<file path="config.mk">
export PLATFORM = ihp-sg13g2
export DESIGN_NAME = ram_dump
export DESIGN_NICKNAME = d
export VERILOG_FILES = /design/src/rtl/ram_dump.sv
export SDC_FILE = /design/constraint.sdc
export NUM_CORES = 1
export LEC_CHECK = 0
export ABC_AREA = 1
export BUFFER_PORTS_ARGS = -buffer_cell sg13g2_buf_2
export CORE_UTILIZATION = 35
export DETAILED_ROUTE_END_ITERATION = 16
export SYNTH_ARGS = -nofsm -noshare
export SYNTH_HDL_FRONTEND = slang
export SYNTH_SLANG_ARGS = --single-unit
</file>
<file path="constraint.sdc">
create_clock -name clock -period 1.15 [get_ports clock]
set_input_delay 0.23 -clock clock [delete_from_list [all_inputs] [get_ports clock]]
set_output_delay 0.23 -clock clock [all_outputs]
set_load 0.01 [all_outputs]
</file>
<file path="src/rtl/ram_dump.sv">
// ram_dump: walks a synchronous RAM from address 0 to LAST_ADDR and presents
// each word on a valid/ready output port, with optional seven-segment digits
// showing the current address and data.
// Optional feature macro: RAM_DUMP_HEX_EN (builds the hex digit decoders;
// without it the three digit outputs are driven blank, 7'h7F).
// The RAM read port is treated as registered: the word is captured two edges
// after the read strobe edge, so every word takes four cycles
// (READ, two WAIT cycles, PRESENT).
module ram_dump #(
  parameter int ADDR_W    = 4,
  parameter int DATA_W    = 8,
  parameter int LAST_ADDR = 15
) (
  input  logic              clock,
  input  logic              clear,
  input  logic              start,
  output logic [ADDR_W-1:0] ram_addr,
  output logic              ram_rden,
  input  logic [DATA_W-1:0] ram_q,
  output logic [DATA_W-1:0] out_data,
  output logic [ADDR_W-1:0] out_addr,
  output logic              out_valid,
  input  logic              out_ready,
  output logic              busy,
  output logic              done,
  output logic [6:0]        addr_hex,
  output logic [6:0]        data_hi_hex,
  output logic [6:0]        data_lo_hex
);

  localparam logic [ADDR_W-1:0] LAST = ADDR_W'(LAST_ADDR);

  typedef enum logic [2:0] {
    IDLE    = 3'd0,
    READ    = 3'd1,
    WAIT    = 3'd2,
    PRESENT = 3'd3,
    FIN     = 3'd4
  } state_t;

  state_t              state_q, state_d;
  logic [ADDR_W-1:0]   cnt_q, cnt_d;
  logic                wait_q, wait_d;
  logic [DATA_W-1:0]   data_q, data_d;
  logic [ADDR_W-1:0]   addr_q, addr_d;

  // Next-state, counter and capture logic for the dump sequencer.
  always_comb begin
    state_d = state_q;
    cnt_d   = cnt_q;
    wait_d  = 1'b0;
    data_d  = data_q;
    addr_d  = addr_q;
    case (state_q)
      IDLE: begin
        if (start) begin
          state_d = READ;
          cnt_d   = {ADDR_W{1'b0}};
        end else begin
          state_d = IDLE;
        end
      end
      READ: begin
        state_d = WAIT;
      end
      WAIT: begin
        // First WAIT cycle lets the registered RAM output settle; capture on the second.
        if (wait_q) begin
          data_d  = ram_q;
          addr_d  = cnt_q;
          state_d = PRESENT;
        end else begin
          wait_d  = 1'b1;
          state_d = WAIT;
        end
      end
      PRESENT: begin
        if (out_ready) begin
          if (cnt_q == LAST) begin
            state_d = FIN;
          end else begin
            cnt_d   = cnt_q + ADDR_W'(1);
            state_d = READ;
          end
        end else begin
          state_d = PRESENT;
        end
      end
      FIN: begin
        state_d = IDLE;
      end
      default: begin
        state_d = IDLE;
      end
    endcase
  end

  // State and datapath registers with synchronous clear.
  always_ff @(posedge clock) begin
    if (clear) begin
      state_q <= IDLE;
      cnt_q   <= {ADDR_W{1'b0}};
      wait_q  <= 1'b0;
      data_q  <= {DATA_W{1'b0}};
      addr_q  <= {ADDR_W{1'b0}};
    end else begin
      state_q <= state_d;
      cnt_q   <= cnt_d;
      wait_q  <= wait_d;
      data_q  <= data_d;
      addr_q  <= addr_d;
    end
  end

  // Status outputs decode straight from the state register (glitch-free).
  assign ram_addr  = cnt_q;
  assign ram_rden  = (state_q == READ);
  assign out_valid = (state_q == PRESENT);
  assign busy      = (state_q != IDLE);
  assign done      = (state_q == FIN);
  assign out_data  = data_q;
  assign out_addr  = addr_q;

`ifdef RAM_DUMP_HEX_EN
  // Active-low seven-segment glyph for one nibble, bit order {g,f,e,d,c,b,a}.
  function automatic logic [6:0] hex7(input logic [3:0] v);
    case (v)
      4'h0:    hex7 = 7'h40;
      4'h1:    hex7 = 7'h79;
      4'h2:    hex7 = 7'h24;
      4'h3:    hex7 = 7'h30;
      4'h4:    hex7 = 7'h19;
      4'h5:    hex7 = 7'h12;
      4'h6:    hex7 = 7'h02;
      4'h7:    hex7 = 7'h78;
      4'h8:    hex7 = 7'h00;
      4'h9:    hex7 = 7'h10;
      4'hA:    hex7 = 7'h08;
      4'hB:    hex7 = 7'h03;
      4'hC:    hex7 = 7'h46;
      4'hD:    hex7 = 7'h21;
      4'hE:    hex7 = 7'h06;
      4'hF:    hex7 = 7'h0E;
      default: hex7 = 7'h7F;
    endcase
  endfunction

  assign addr_hex    = hex7(addr_q[3:0]);
  assign data_hi_hex = hex7(data_q[7:4]);
  assign data_lo_hex = hex7(data_q[3:0]);
`else
  assign addr_hex    = 7'h7F;
  assign data_hi_hex = 7'h7F;
  assign data_lo_hex = 7'h7F;
`endif

endmodule

</file>
# Word-level counts from Yosys, hierarchy flattened
# Cells that the tools add are included.
# Widths: inputs -> output; s select.
classes:
  n_addsub: 1
  mul: 0
  n_div: 0
  n_lt_le_gt_ge: 0
  n_eq_ne: 8
  shift: 0
  mux: 10
  bitwise_logic: 1
  n_reduce_logical: 6
op_table:
  columns: ["op", "n"]
  rows:
  - ["$mux 4", 3]
  - ["$pmux 3 s4", 1]
  - ["$pmux 4 s2", 1]
  - ["$eq 3x2->1 const B", 2]
  - ["$mux 3", 2]
  - ["$add 4x1->4 const B", 1]
  - ["$eq 4x4->1 const B", 1]
  - ["$ne 2x2->1 const B", 2]
  - ["$reduce_and 4->1", 1]
  - ["$eq 3x1->1 const B", 1]
  - ["$eq 3x3->1 const B", 1]
  - ["$logic_not 3->1", 1]
  - ["$mux 1", 3]
  - ["$reduce_bool 3->1", 1]
  - ["$ne 2x1->1 const B", 1]
  - ["$reduce_and 2->1", 1]
  - ["$reduce_bool 2->1", 1]
  - ["$reduce_or 2->1", 1]
  - ["$not 1->1", 1]
totals:
  reg_bits: 20
  latch_bits: 0
  ram_bits: 0
  rom_bits: 0
  mem_count: 0

# Depth between registers and ports, before layout
# Gate-level depths: netlist of run 1.
logic_depth:
  ltp_word: 4
  ltp_mapped: 8
  mapped_depth_nobuf: 8

# Worst setup path after synthesis of run 1
# OpenSTA, ideal clock, no wires.
synth_timing:
  path_type: "reg-to-reg"
  startpoint: "register state_q[2]"
  endpoint: "register cnt_q[1], in the netlist ram_addr[1]"
  setup_ns: 0.123
  arrival_time_ns: 0.755
  required_ns: 1.027
  slack_ns: 0.272
  stages_incl_launch_ff: 8
  period_less_slack_ns: 0.878
  path_cell_list: "dfrbpq_1 -> inv_4 -> nand3_1 -> inv_2 -> nand2_2 -> nand2_2 -> nand3_1 -> a21oi_1"
synth_via:
  elab_chain_len: 3
  word_cells_on_any_way: 8
synth_lines:
  columns: ["item", "line_no", "text"]
  rows:
  - ["from (decl)", "41", "state_t state_q, state_d;"]
  - ["from (signal assigned)", "107", "state_q <= state_d;"]
  - ["$eq 3x2->1 *", null, null]
  - ["net out_valid", "22", "output logic out_valid,"]
  - ["$ne 2x2->1 (no line), or another cell as far along", null, null]
  - ["$reduce_and 4->1 (no line)", null, null]
  - ["to (signal assigned)", "102", "cnt_q <= {ADDR_W{1'b0}};"]
  - ["to (signal assigned)", "108", "cnt_q <= cnt_d;"]
  - ["to (decl)", "42", "logic [ADDR_W-1:0] cnt_q, cnt_d;"]
# Mark *: on every way through the listed nets, which the timed path passes. The rest lies on a longest branch.
# A chain may end at the register's enable or synchronous reset.

# Worst setup path in the final report of run 1
layout_timing:
  startpoint: "register state_q[2]"
  endpoint: "register data_q[6], in the netlist out_data[6]"
layout_via:
  elab_chain_len: 2
layout_lines:
  columns: ["item", "line_no", "text"]
  rows:
  - ["$eq 3x2->1", "54", "case (state_q)"]
  - ["$reduce_and 2->1 (no line)", null, null]
  - ["to (signal assigned)", "104", "data_q <= {DATA_W{1'b0}};"]
  - ["to (signal assigned)", "110", "data_q <= data_d;"]
  - ["to (decl)", "44", "logic [DATA_W-1:0] data_q, data_d;"]
# No other way between the ends.

==> run metrics, run 1 <==
status=completed; DRT Pass-1 Iters=4; Die ar.=11,700 sq um; n_diodes=0; CTS tree=done; Netlist cell types=19; WL/cell=20.8 microns; core outline area=5240 sq um; worst clock skew=0.00281 ns; DR vias/cell=4.55; total CTS buffers=5; GPL Wtd Cong=0.545; pre-CTS setup slack=0.133 ns; Peak VDD IR=0.0108 V; Area growth syn-to-layout=27.5%; R2R depth=7; number of global-route vias before repair=968; MaxCap Viol Count=0; CP required=1.21 ns; sequential fraction of the synthesis area=52.2%; period utilisation layout=91.3%; setup ws final=0.101 ns; top cells by count, synth=buf_1 (22), dfrbpq_1 (20), a21oi_1 (18), inv_1 (16), o21ai_1 (12); #FFs+latches synth=20; Yosys top cell by area=dfrbpq_1; gr usage total=4.97%; die height=108 microns; ranking of synthesized cells by area=dfrbpq_1 (52%), a21oi_1 (8.7%), buf_1 (8.5%); final net count=202; number of antenna violations at the first check in global routing=0; Fin Setup TNS=0 ns; Worst-path clk slew=0.04 ns; Fillers=346; PwrDens=577 nW/um^2; Ports=53; most frequent cell after synthesis=buf_1; hold path cells=2; # rows=19; min Tclk post-route=1.05 ns; Port Buffer Count=31; CTS Sinks=20; Design Power=1.38 mW; fmax=953 MHz; Initial Utilization=35.8%; Crit Path Category=reg2reg; Vias=855; Slew Limit Fails=0; CP Capture Type=flip-flop; CP max FO=8; max_slew headroom=92.9%; Post-route DRC=0; max-fanout violation count=0; number of setup violations in the final report=0; DP HPWL=3.25 mm; Hold Violations, Final=0; worst hold path class=in2reg; RSZ-0062 raised after global routing=false; die span in x=108 microns; worst endpoint data arrival time=1.11 ns; crit start category=flip-flop; Yosys top cell area share=52.2%; cell count after synthesis=129; synthesized area=1880 sq um; share of cells above drive strength 1=27.1%; pin count of the biggest net entering global routing=9; root buffer cell=buf_4; global-route wire length before repair=6.26 mm; Synth Area per Inst=14.6 sq um; gr ovfl total=0; Routed Antenna Nets=0; Placed Cells=181; number of DRC markers in iteration 0=80; Tapcells=0; clk buf depth=2; ys flop type=dfrbpq_1; H-tree depth=2; YS warnings=1; Non-Filler Instances=188; drt total wl=3.92 mm; Tightest Pin Transition=0.178 ns; Clk Latency, worst-skew pair=0.19 ns; Leak=183 nW
## cell usage in the layout, fill, tap and decap left out
cell and n:
nor3_1 5, nor2b_1 3, buf_1 3, nor4_1 1, nand2_2 4, xnor2_1 1
buf_2 35, nand3_1 6, tiehi 41, inv_4 1, inv_1 16, nor2_1 4
buf_4 6, nor2_2 2, a21oi_1 18, dfrbpq_1 19, dfrbpq_2 1, o21ai_1 12
nand2_1 8, inv_2 2
## layout make-up
type                       count  area [sq um]  area share, %
clock buffer                   5          72.6           3.03
inverter                      19           112           4.70
multi-input combinational     64           577           24.1
sequential                    20           982           41.0
tie                           41           298           12.4
timing repair buffer          39           354           14.8
## worst paths after layout
kind              start           to  slack, ns
max          state_q[2]  out_data[6]       0.10
min               clear  ram_addr[1]       0.19
max reg2reg  state_q[2]  out_data[6]       0.10
min reg2reg      wait_q       wait_q       0.26
## worst max-delay path, cell delays in order, from the launching register on
cell and delay (ns):
dfrbpq_1 0.22, nor2_2 0.09, nand2_1 0.09, nor2b_1 0.10, buf_1 0.13, buf_2 0.14, o21ai_1 0.08, a21oi_1 0.08
## cell families after synthesis
logic type	after synthesis	share of synthesized area [%]
compound gates	30	14.5
buf+inv	44	16.7
flops	20	52.2
simple gates	33	15.5
other cells	1	0.386
xor+xnor	1	0.773
## what timing repair did
action                                  CTS  global route
hold buffers                              0             0
setup buffers                             0             2
gates resized for setup                   0             1
endpoints found under the setup margin    0             2
## metrics by stage
step	util, %	hold slack, ns	cell area (sq um)
after global placement	43.9	0.252	2300
final	45.7	0.192	2400
after global routing	45.7	0.190	2400
after CTS	45.3	0.189	2370
after detailed placement	43.9	0.249	2300
after floorplan	-	0.231	2170
## power breakdown
| part | total (mW) | switching (mW) | internal, mW |
|---|---|---|---|
| sequential | 0.965 | 0.00716 | 0.957 |
| combinational | 0.105 | 0.0706 | 0.0348 |
| clock | 0.311 | 0.151 | 0.160 |
## metal layers
metal / wire (microns) / vias up / GRT usage [%]
Metal2: 2060 / 359 / 12.4
Metal3: 1790 / 10 / 8.06
Metal5: 0 / - / 0
Metal4: 67 / 0 / 0
Metal1: - / 486 / -
## registers in the layout, summed over array words and instances, names as in the netlist
signal / flops
wait_q: 1
ram_addr: 4
state_q: 3
out_addr: 4
out_data: 8
No activity file was read; power rests on OpenSTA's default activity.
==> run 2: changes to the inputs <==
SETUP_SLACK_MARGIN = 0.5   (was default)
==> run 2 against run 1 <==
  * Combinational power up 30%
  * Hold slack better by 0.017 ns
  * Non-clock buffer count up 38
  * Die area unchanged
  * Cell area up 23%
  * Sequential share of layout area down 7.2 points
  * Via count up 29%
  * Wire length up 23%
  * Register-to-register slack better by 0.04 ns
  * Critical endpoint is now ram_addr[1]
  * Largest cell class unchanged
==> run metrics, run 2 (synthesized netlist as in run 1, its figures left out) <==
status=completed (unchanged); number of setup violations in the final report=0 (unchanged); Metal3 wire length=1.95 mm (was 1.79 mm); H-tree depth=2 (unchanged); Vias=1,101 (was 855); Clk Latency, worst-skew pair=0.19 ns (about the same); hold buffer count at cts=0 (unchanged); CP max FO=7 (was 8); die span in x=108 microns (unchanged); most common cell after layout, fill and taps aside=tiehi (unchanged); Hold Path Sink=out_data[7] (was ram_addr[1]); Area growth syn-to-layout=57.4% (was 27.5%); PwrDens=492 nW/um^2 (was 577 nW/um^2); crit-path cells=inv_4 -> nand3_1 -> buf_2 -> inv_2 -> buf_1 -> nand2_2 -> nand2_2 -> nand3_1 -> a21oi_1 (was nor2_2 -> nand2_1 -> nor2b_1 -> buf_1 -> buf_2 -> o21ai_1 -> a21oi_1); DRT Pass-1 Iters=4 (unchanged); Crit path largest cell delay=0.22 ns (about the same); CP Capture Type=flip-flop (unchanged); share of cells above drive strength 1=35.4% (was 27.1%); pin count of the biggest net entering global routing=9 (unchanged); Die ar.=11,700 sq um (unchanged); total CTS buffers=5 (unchanged); Port Buffer Count=31 (unchanged); DP HPWL=3.24 mm (was 3.25 mm); Placed Cells=180 (was 181); fmax=991 MHz (was 953 MHz); Ports=53 (unchanged); gr usage total=5.38% (was 4.97%); max-fanout violation count=0 (unchanged); Worst-path clk slew=0.05 ns (was 0.04 ns); DR top layer=Metal4 (unchanged); post-layout util=56.4% (was 45.7%); worst clock skew=0.00963 ns (was 0.00281 ns); RSZ-0062 raised after global routing=true (was false); final net count=240 (was 202); Crit Path Category=reg2reg (unchanged); MaxCap Viol Count=0 (unchanged); DR vias/cell=4.81 (was 4.55); Non-Filler Instances=229 (was 188); Fin Setup TNS=0 ns (unchanged); CP delay by family, top=simple AND/OR/NAND/NOR gates (unchanged); number of DRC markers in iteration 0=37 (was 80); CP required=1.21 ns (about the same); Tapcells=0 (unchanged); CTS tree=done (unchanged); root buffer cell=buf_4 (unchanged); period utilisation layout=87.7% (was 91.3%); Slew Limit Fails=0 (unchanged); Tightest Pin Transition=0.149 ns (was 0.178 ns); R2R depth=9 (was 7); drt total wl=4.82 mm (was 3.92 mm); CP startpoint=state_q[2] (unchanged); reg-to-reg startpoint=state_q[2] (unchanged); worst endpoint data arrival time=1.07 ns (was 1.11 ns); # rows=19 (unchanged); n_diodes=0 (unchanged); global-route wire length before repair=6.98 mm (was 6.26 mm); worst hold path class=in2reg (unchanged); Worst Path Buf+Inv=4 (was 2); clk buf depth=2 (unchanged); reg2reg end=ram_addr[1] (was out_data[6]); most frequent cells in the layout=tiehi (41), buf_1 (34), buf_2 (33) (was tiehi (41), buf_2 (35), dfrbpq_1 (19)); max_slew headroom=94.0% (was 92.9%); number of global-route vias before repair=1,032 (was 968); gr ovfl total=0 (unchanged); max reg flops=8 (unchanged); Worst path slowest cell=dfrbpq_2 (was dfrbpq_1); min Tclk post-route=1.01 ns (was 1.05 ns); crit start category=flip-flop (unchanged); WL/cell=21.1 microns (was 20.8 microns); Initial Utilization=35.8% (unchanged); pre-CTS setup slack=0.107 ns (was 0.133 ns); die height=108 microns (unchanged); number of antenna violations at the first check in global routing=0 (unchanged); core outline area=5240 sq um (unchanged); setup ws final=0.141 ns (was 0.101 ns); Leak=163 nW (was 183 nW); Worst R2R Setup Slack=0.14 ns (was 0.10 ns); CTS Sinks=20 (unchanged); Metal2 Wirelength=2.70 mm (was 2.06 mm); Hold Violations, Final=0 (unchanged); Routed Antenna Nets=0 (unchanged); hold path start=ram_q[7] (was clear); Peak VDD IR=0.00400 V (was 0.0108 V); Post-route DRC=0 (unchanged); Metal4 wire length=173 microns (was 67 microns); GPL Wtd Cong=0.544 (was 0.545); hold path cells=3 (was 2)
==> run 2: final cells by class <==
| type | instances | area (sq um) |
|---|---|---|
| tie cells | 41 | 298 |
| multi-input cells | 64 | 626 |
| clock buffers | 8 | 94.3 |
| inverters | 19 | 118 |
| fillers | 296 | 2280 |
| repair buffers | 77 | 822 |
| flip-flops and latches | 20 | 998 |
==> run 2: power by group <==
| part | total (mW) | internal [mW] | switching [mW] |
|---|---|---|---|
| clock | 0.350 | 0.189 | 0.161 |
| combinational | 0.137 | 0.0520 | 0.0850 |
| sequential | 0.967 | 0.960 | 0.00722 |
| total | 1.45 | 1.20 | 0.253 |
==> run 2: per-layer routing <==
| layer | track usage, % | up-vias |
|---|---|---|
| Metal1 | - | 562 |
| Metal2 | 14.0 | 500 |
| Metal3 | 8.12 | 39 |
| Metal4 | 0.203 | 0 |
| Metal5 | 0 | - |
==> run 2: worst reg2reg max path, delay by kind of cell, from the launching register on <==
family / cells / stage delay (ns)
AOI/OAI and AO/OA: 1 / 0.09
and+or+nand+nor: 4 / 0.33
buffers and inverters: 4 / 0.24
DFF: 1 / 0.22
==> run 2: per-stage QoR <==
step	instance area (sq um)	hold WS (ns)	total power, mW
3_5_place_dp	2300	0.245	1.07
4_1_cts	2730	0.203	1.44
6_report	2960	0.209	1.45
5_1_grt	2960	0.209	1.50
3_3_place_gp	2300	0.245	1.07
2_1_floorplan	2190	0.231	1.05
==> run 2: what timing repair did <==
action                     4_1_cts  5_1_grt
setup buffers                   24       17
pin swaps                        7        4
gates resized for setup         24       17
setup endpoints to repair       39       40
==> run 2: how the worst max path moves through the flow <==
| stage | depth (start not counted) | to |
|---|---|---|
| CTS | 4 | out_valid |
| global route | 9 | ram_addr[1] |
| floorplan | 8 | ram_addr[1] |
| global placement | 6 | out_data[0] |
| finish | 9 | ram_addr[1] |
| detailed placement | 6 | out_addr[3] |
==> run 3: changes to the inputs <==
CELL_PAD_IN_SITES_DETAIL_PLACEMENT = 0   (was default)
CELL_PAD_IN_SITES_GLOBAL_PLACEMENT = 1   (was default)
PLACE_DENSITY_LB_ADDON = 0.1   (was default)
==> run 3 against run 2 <==
  * Total power hardly changed
  * Non-clock buffer count stayed put
  * Combinational power is 3% lower
  * Largest cell class unchanged
==> run metrics, run 3 (synthesized netlist as in run 1, its figures left out) <==
GPL Wtd Cong=0.494 (was 0.544); CP Capture Type=flip-flop (unchanged); Crit path largest cell delay=0.21 ns (was 0.22 ns); CP delay by family, top=simple AND/OR/NAND/NOR gates (unchanged); Tightest Pin Transition=0.152 ns (was 0.149 ns); RSZ-0062 raised after global routing=true (unchanged); drt total wl=4.23 mm (was 4.82 mm); Leak=159 nW (was 163 nW); Vias=975 (was 1,101); pin count of the biggest net entering global routing=9 (unchanged); DRT Pass-1 Iters=4 (unchanged); Design Power=1.45 mW (about the same); core outline area=5240 sq um (unchanged); Clk Latency, worst-skew pair=0.19 ns (about the same); share of cells above drive strength 1=33.2% (was 35.4%); WL/cell=18.5 microns (was 21.1 microns); max reg flops=8 (unchanged); Die ar.=11,700 sq um (unchanged); fmax=1060 MHz (was 991 MHz); min Tclk post-route=0.945 ns (was 1.01 ns); hold path cells=2 (was 3); Metal2 Use GR=13.4% (was 14.0%); gr ovfl total=0 (unchanged); PwrDens=492 nW/um^2 (about the same); Slew Limit Fails=0 (unchanged); DP HPWL=3.09 mm (was 3.24 mm); routing usage on Metal4=0% (was 0.203%); H-tree depth=2 (unchanged); Routed Antenna Nets=0 (unchanged); Port Buffer Count=31 (unchanged); Worst path slowest cell=dfrbpq_2 (unchanged); number of DRC markers in iteration 0=70 (was 37); most frequent cells in the layout=tiehi (41), buf_1 (39), buf_2 (28) (was tiehi (41), buf_1 (34), buf_2 (33)); busiest grt layer=Metal2 (unchanged); max_slew headroom=93.9% (was 94.0%); root buffer cell=buf_4 (unchanged); grt Metal3 use=7.22% (was 8.12%); Crit Path Category=reg2reg (unchanged); Tapcells=0 (unchanged); most common cell after layout, fill and taps aside=tiehi (unchanged); Fin Setup TNS=0 ns (unchanged); CTS tree=done (unchanged); Initial Utilization=35.8% (unchanged); total CTS buffers=5 (unchanged); Hold Violations, Final=0 (unchanged); Peak VDD IR=0.00492 V (was 0.00400 V); Ports=53 (unchanged); worst endpoint data arrival time=1.01 ns (was 1.07 ns); # rows=19 (unchanged); number of antenna violations at the first check in global routing=0 (unchanged); post-layout util=56.4% (unchanged); Worst Path Buf+Inv=3 (was 4); MaxCap Viol Count=0 (unchanged); Fillers=320 (was 296); Post-route DRC=0 (unchanged); Levels on crit path=8 (was 9); worst clock skew=0.000456 ns (was 0.00963 ns); Area growth syn-to-layout=57.4% (unchanged); max-fanout violation count=0 (unchanged); number of global-route vias before repair=999 (was 1,032); crit-path cells=inv_4 -> nand3_1 -> inv_2 -> buf_2 -> nand2_2 -> nand2_2 -> nand3_1 -> a21oi_1 (was inv_4 -> nand3_1 -> buf_2 -> inv_2 -> buf_1 -> nand2_2 -> nand2_2 -> nand3_1 -> a21oi_1); n_diodes=0 (unchanged); DR vias/cell=4.26 (was 4.81); crit start category=flip-flop (unchanged); period utilisation layout=82.1% (was 87.7%); die span in x=108 microns (unchanged); die height=108 microns (unchanged); R2R depth=8 (was 9); status=completed (unchanged); Worst-path clk slew=0.04 ns (was 0.05 ns); gr usage total=4.94% (was 5.38%); global-route wire length before repair=6.34 mm (was 6.98 mm); CTS Sinks=20 (unchanged); clk buf depth=2 (unchanged); CP max FO=7 (unchanged); worst hold path class=in2reg (unchanged); final net count=240 (unchanged); CP required=1.22 ns (was 1.21 ns); number of setup violations in the final report=0 (unchanged)
==> run 3: changes by cell type in the layout (fill, tap and decap cells not counted), moves of 3 or more <==
cell	before	now
buf_1	34	39
dfrbpq_1	10	7
dfrbpq_2	10	13
buf_2	33	28
==> run 3: cell type report <==
| class | count | area [sq um] | share of cell area (%) |
|---|---|---|---|
| multi-input cells | 64 | 622 | 21.1 |
| clock buffers | 8 | 94.3 | 3.19 |
| flip-flops and latches | 20 | 1000 | 33.9 |
| inverters | 19 | 116 | 3.93 |
| tie cells | 41 | 298 | 10.1 |
| repair buffers | 77 | 822 | 27.8 |
==> run 3: stage by stage <==
stage          instances  setup slack (ns)  hold WS (ns)  instance area [sq um]
4_1_cts              217             0.246         0.183                   2800
2_1_floorplan        169             0.290         0.231                   2190
3_5_place_dp         182             0.141         0.246                   2310
3_3_place_gp         182             0.203         0.245                   2310
5_1_grt              229             0.112         0.180                   2960
6_report             229             0.205         0.192                   2960
==> run 3: final timing paths <==
kind / start / to / slack [ns]
worst min register to register: wait_q / wait_q / 0.27
worst max-delay path: state_q[2] / ram_addr[3] / 0.21
worst max register to register: state_q[2] / ram_addr[3] / 0.21
worst min-delay path: clear / ram_addr[1] / 0.19
==> run 3: layer usage <==
layer | vias to the layer above | routed length, microns
Metal5 | - | 0
Metal4 | 0 | 16
Metal3 | 8 | 1650
Metal2 | 404 | 2570
Metal1 | 563 | -
==> run 3: where the power goes <==
part           switching [mW]  internal [mW]  total [mW]
registers             0.00788          0.961       0.969
logic                  0.0781         0.0544       0.133
clock network           0.163          0.189       0.352
==> run 3: what timing repair did <==
item | 4_1_cts | 5_1_grt
setup endpoints to repair | 39 | 40
gates resized for setup | 28 | 11
hold endpoints to repair | 0 | 0
setup buffers | 27 | 12
hold buffers | 0 | 0
pin swaps | 4 | 6
cloned | 0 | 0
==> run 3: worst register-to-register path: stages (launching register included) <==
cell and delay [ns]:
dfrbpq_2 0.21, inv_4 0.03, nand3_1 0.10, inv_2 0.06, buf_2 0.08, nand2_2 0.04
nand2_2 0.08, nand3_1 0.13, a21oi_1 0.10
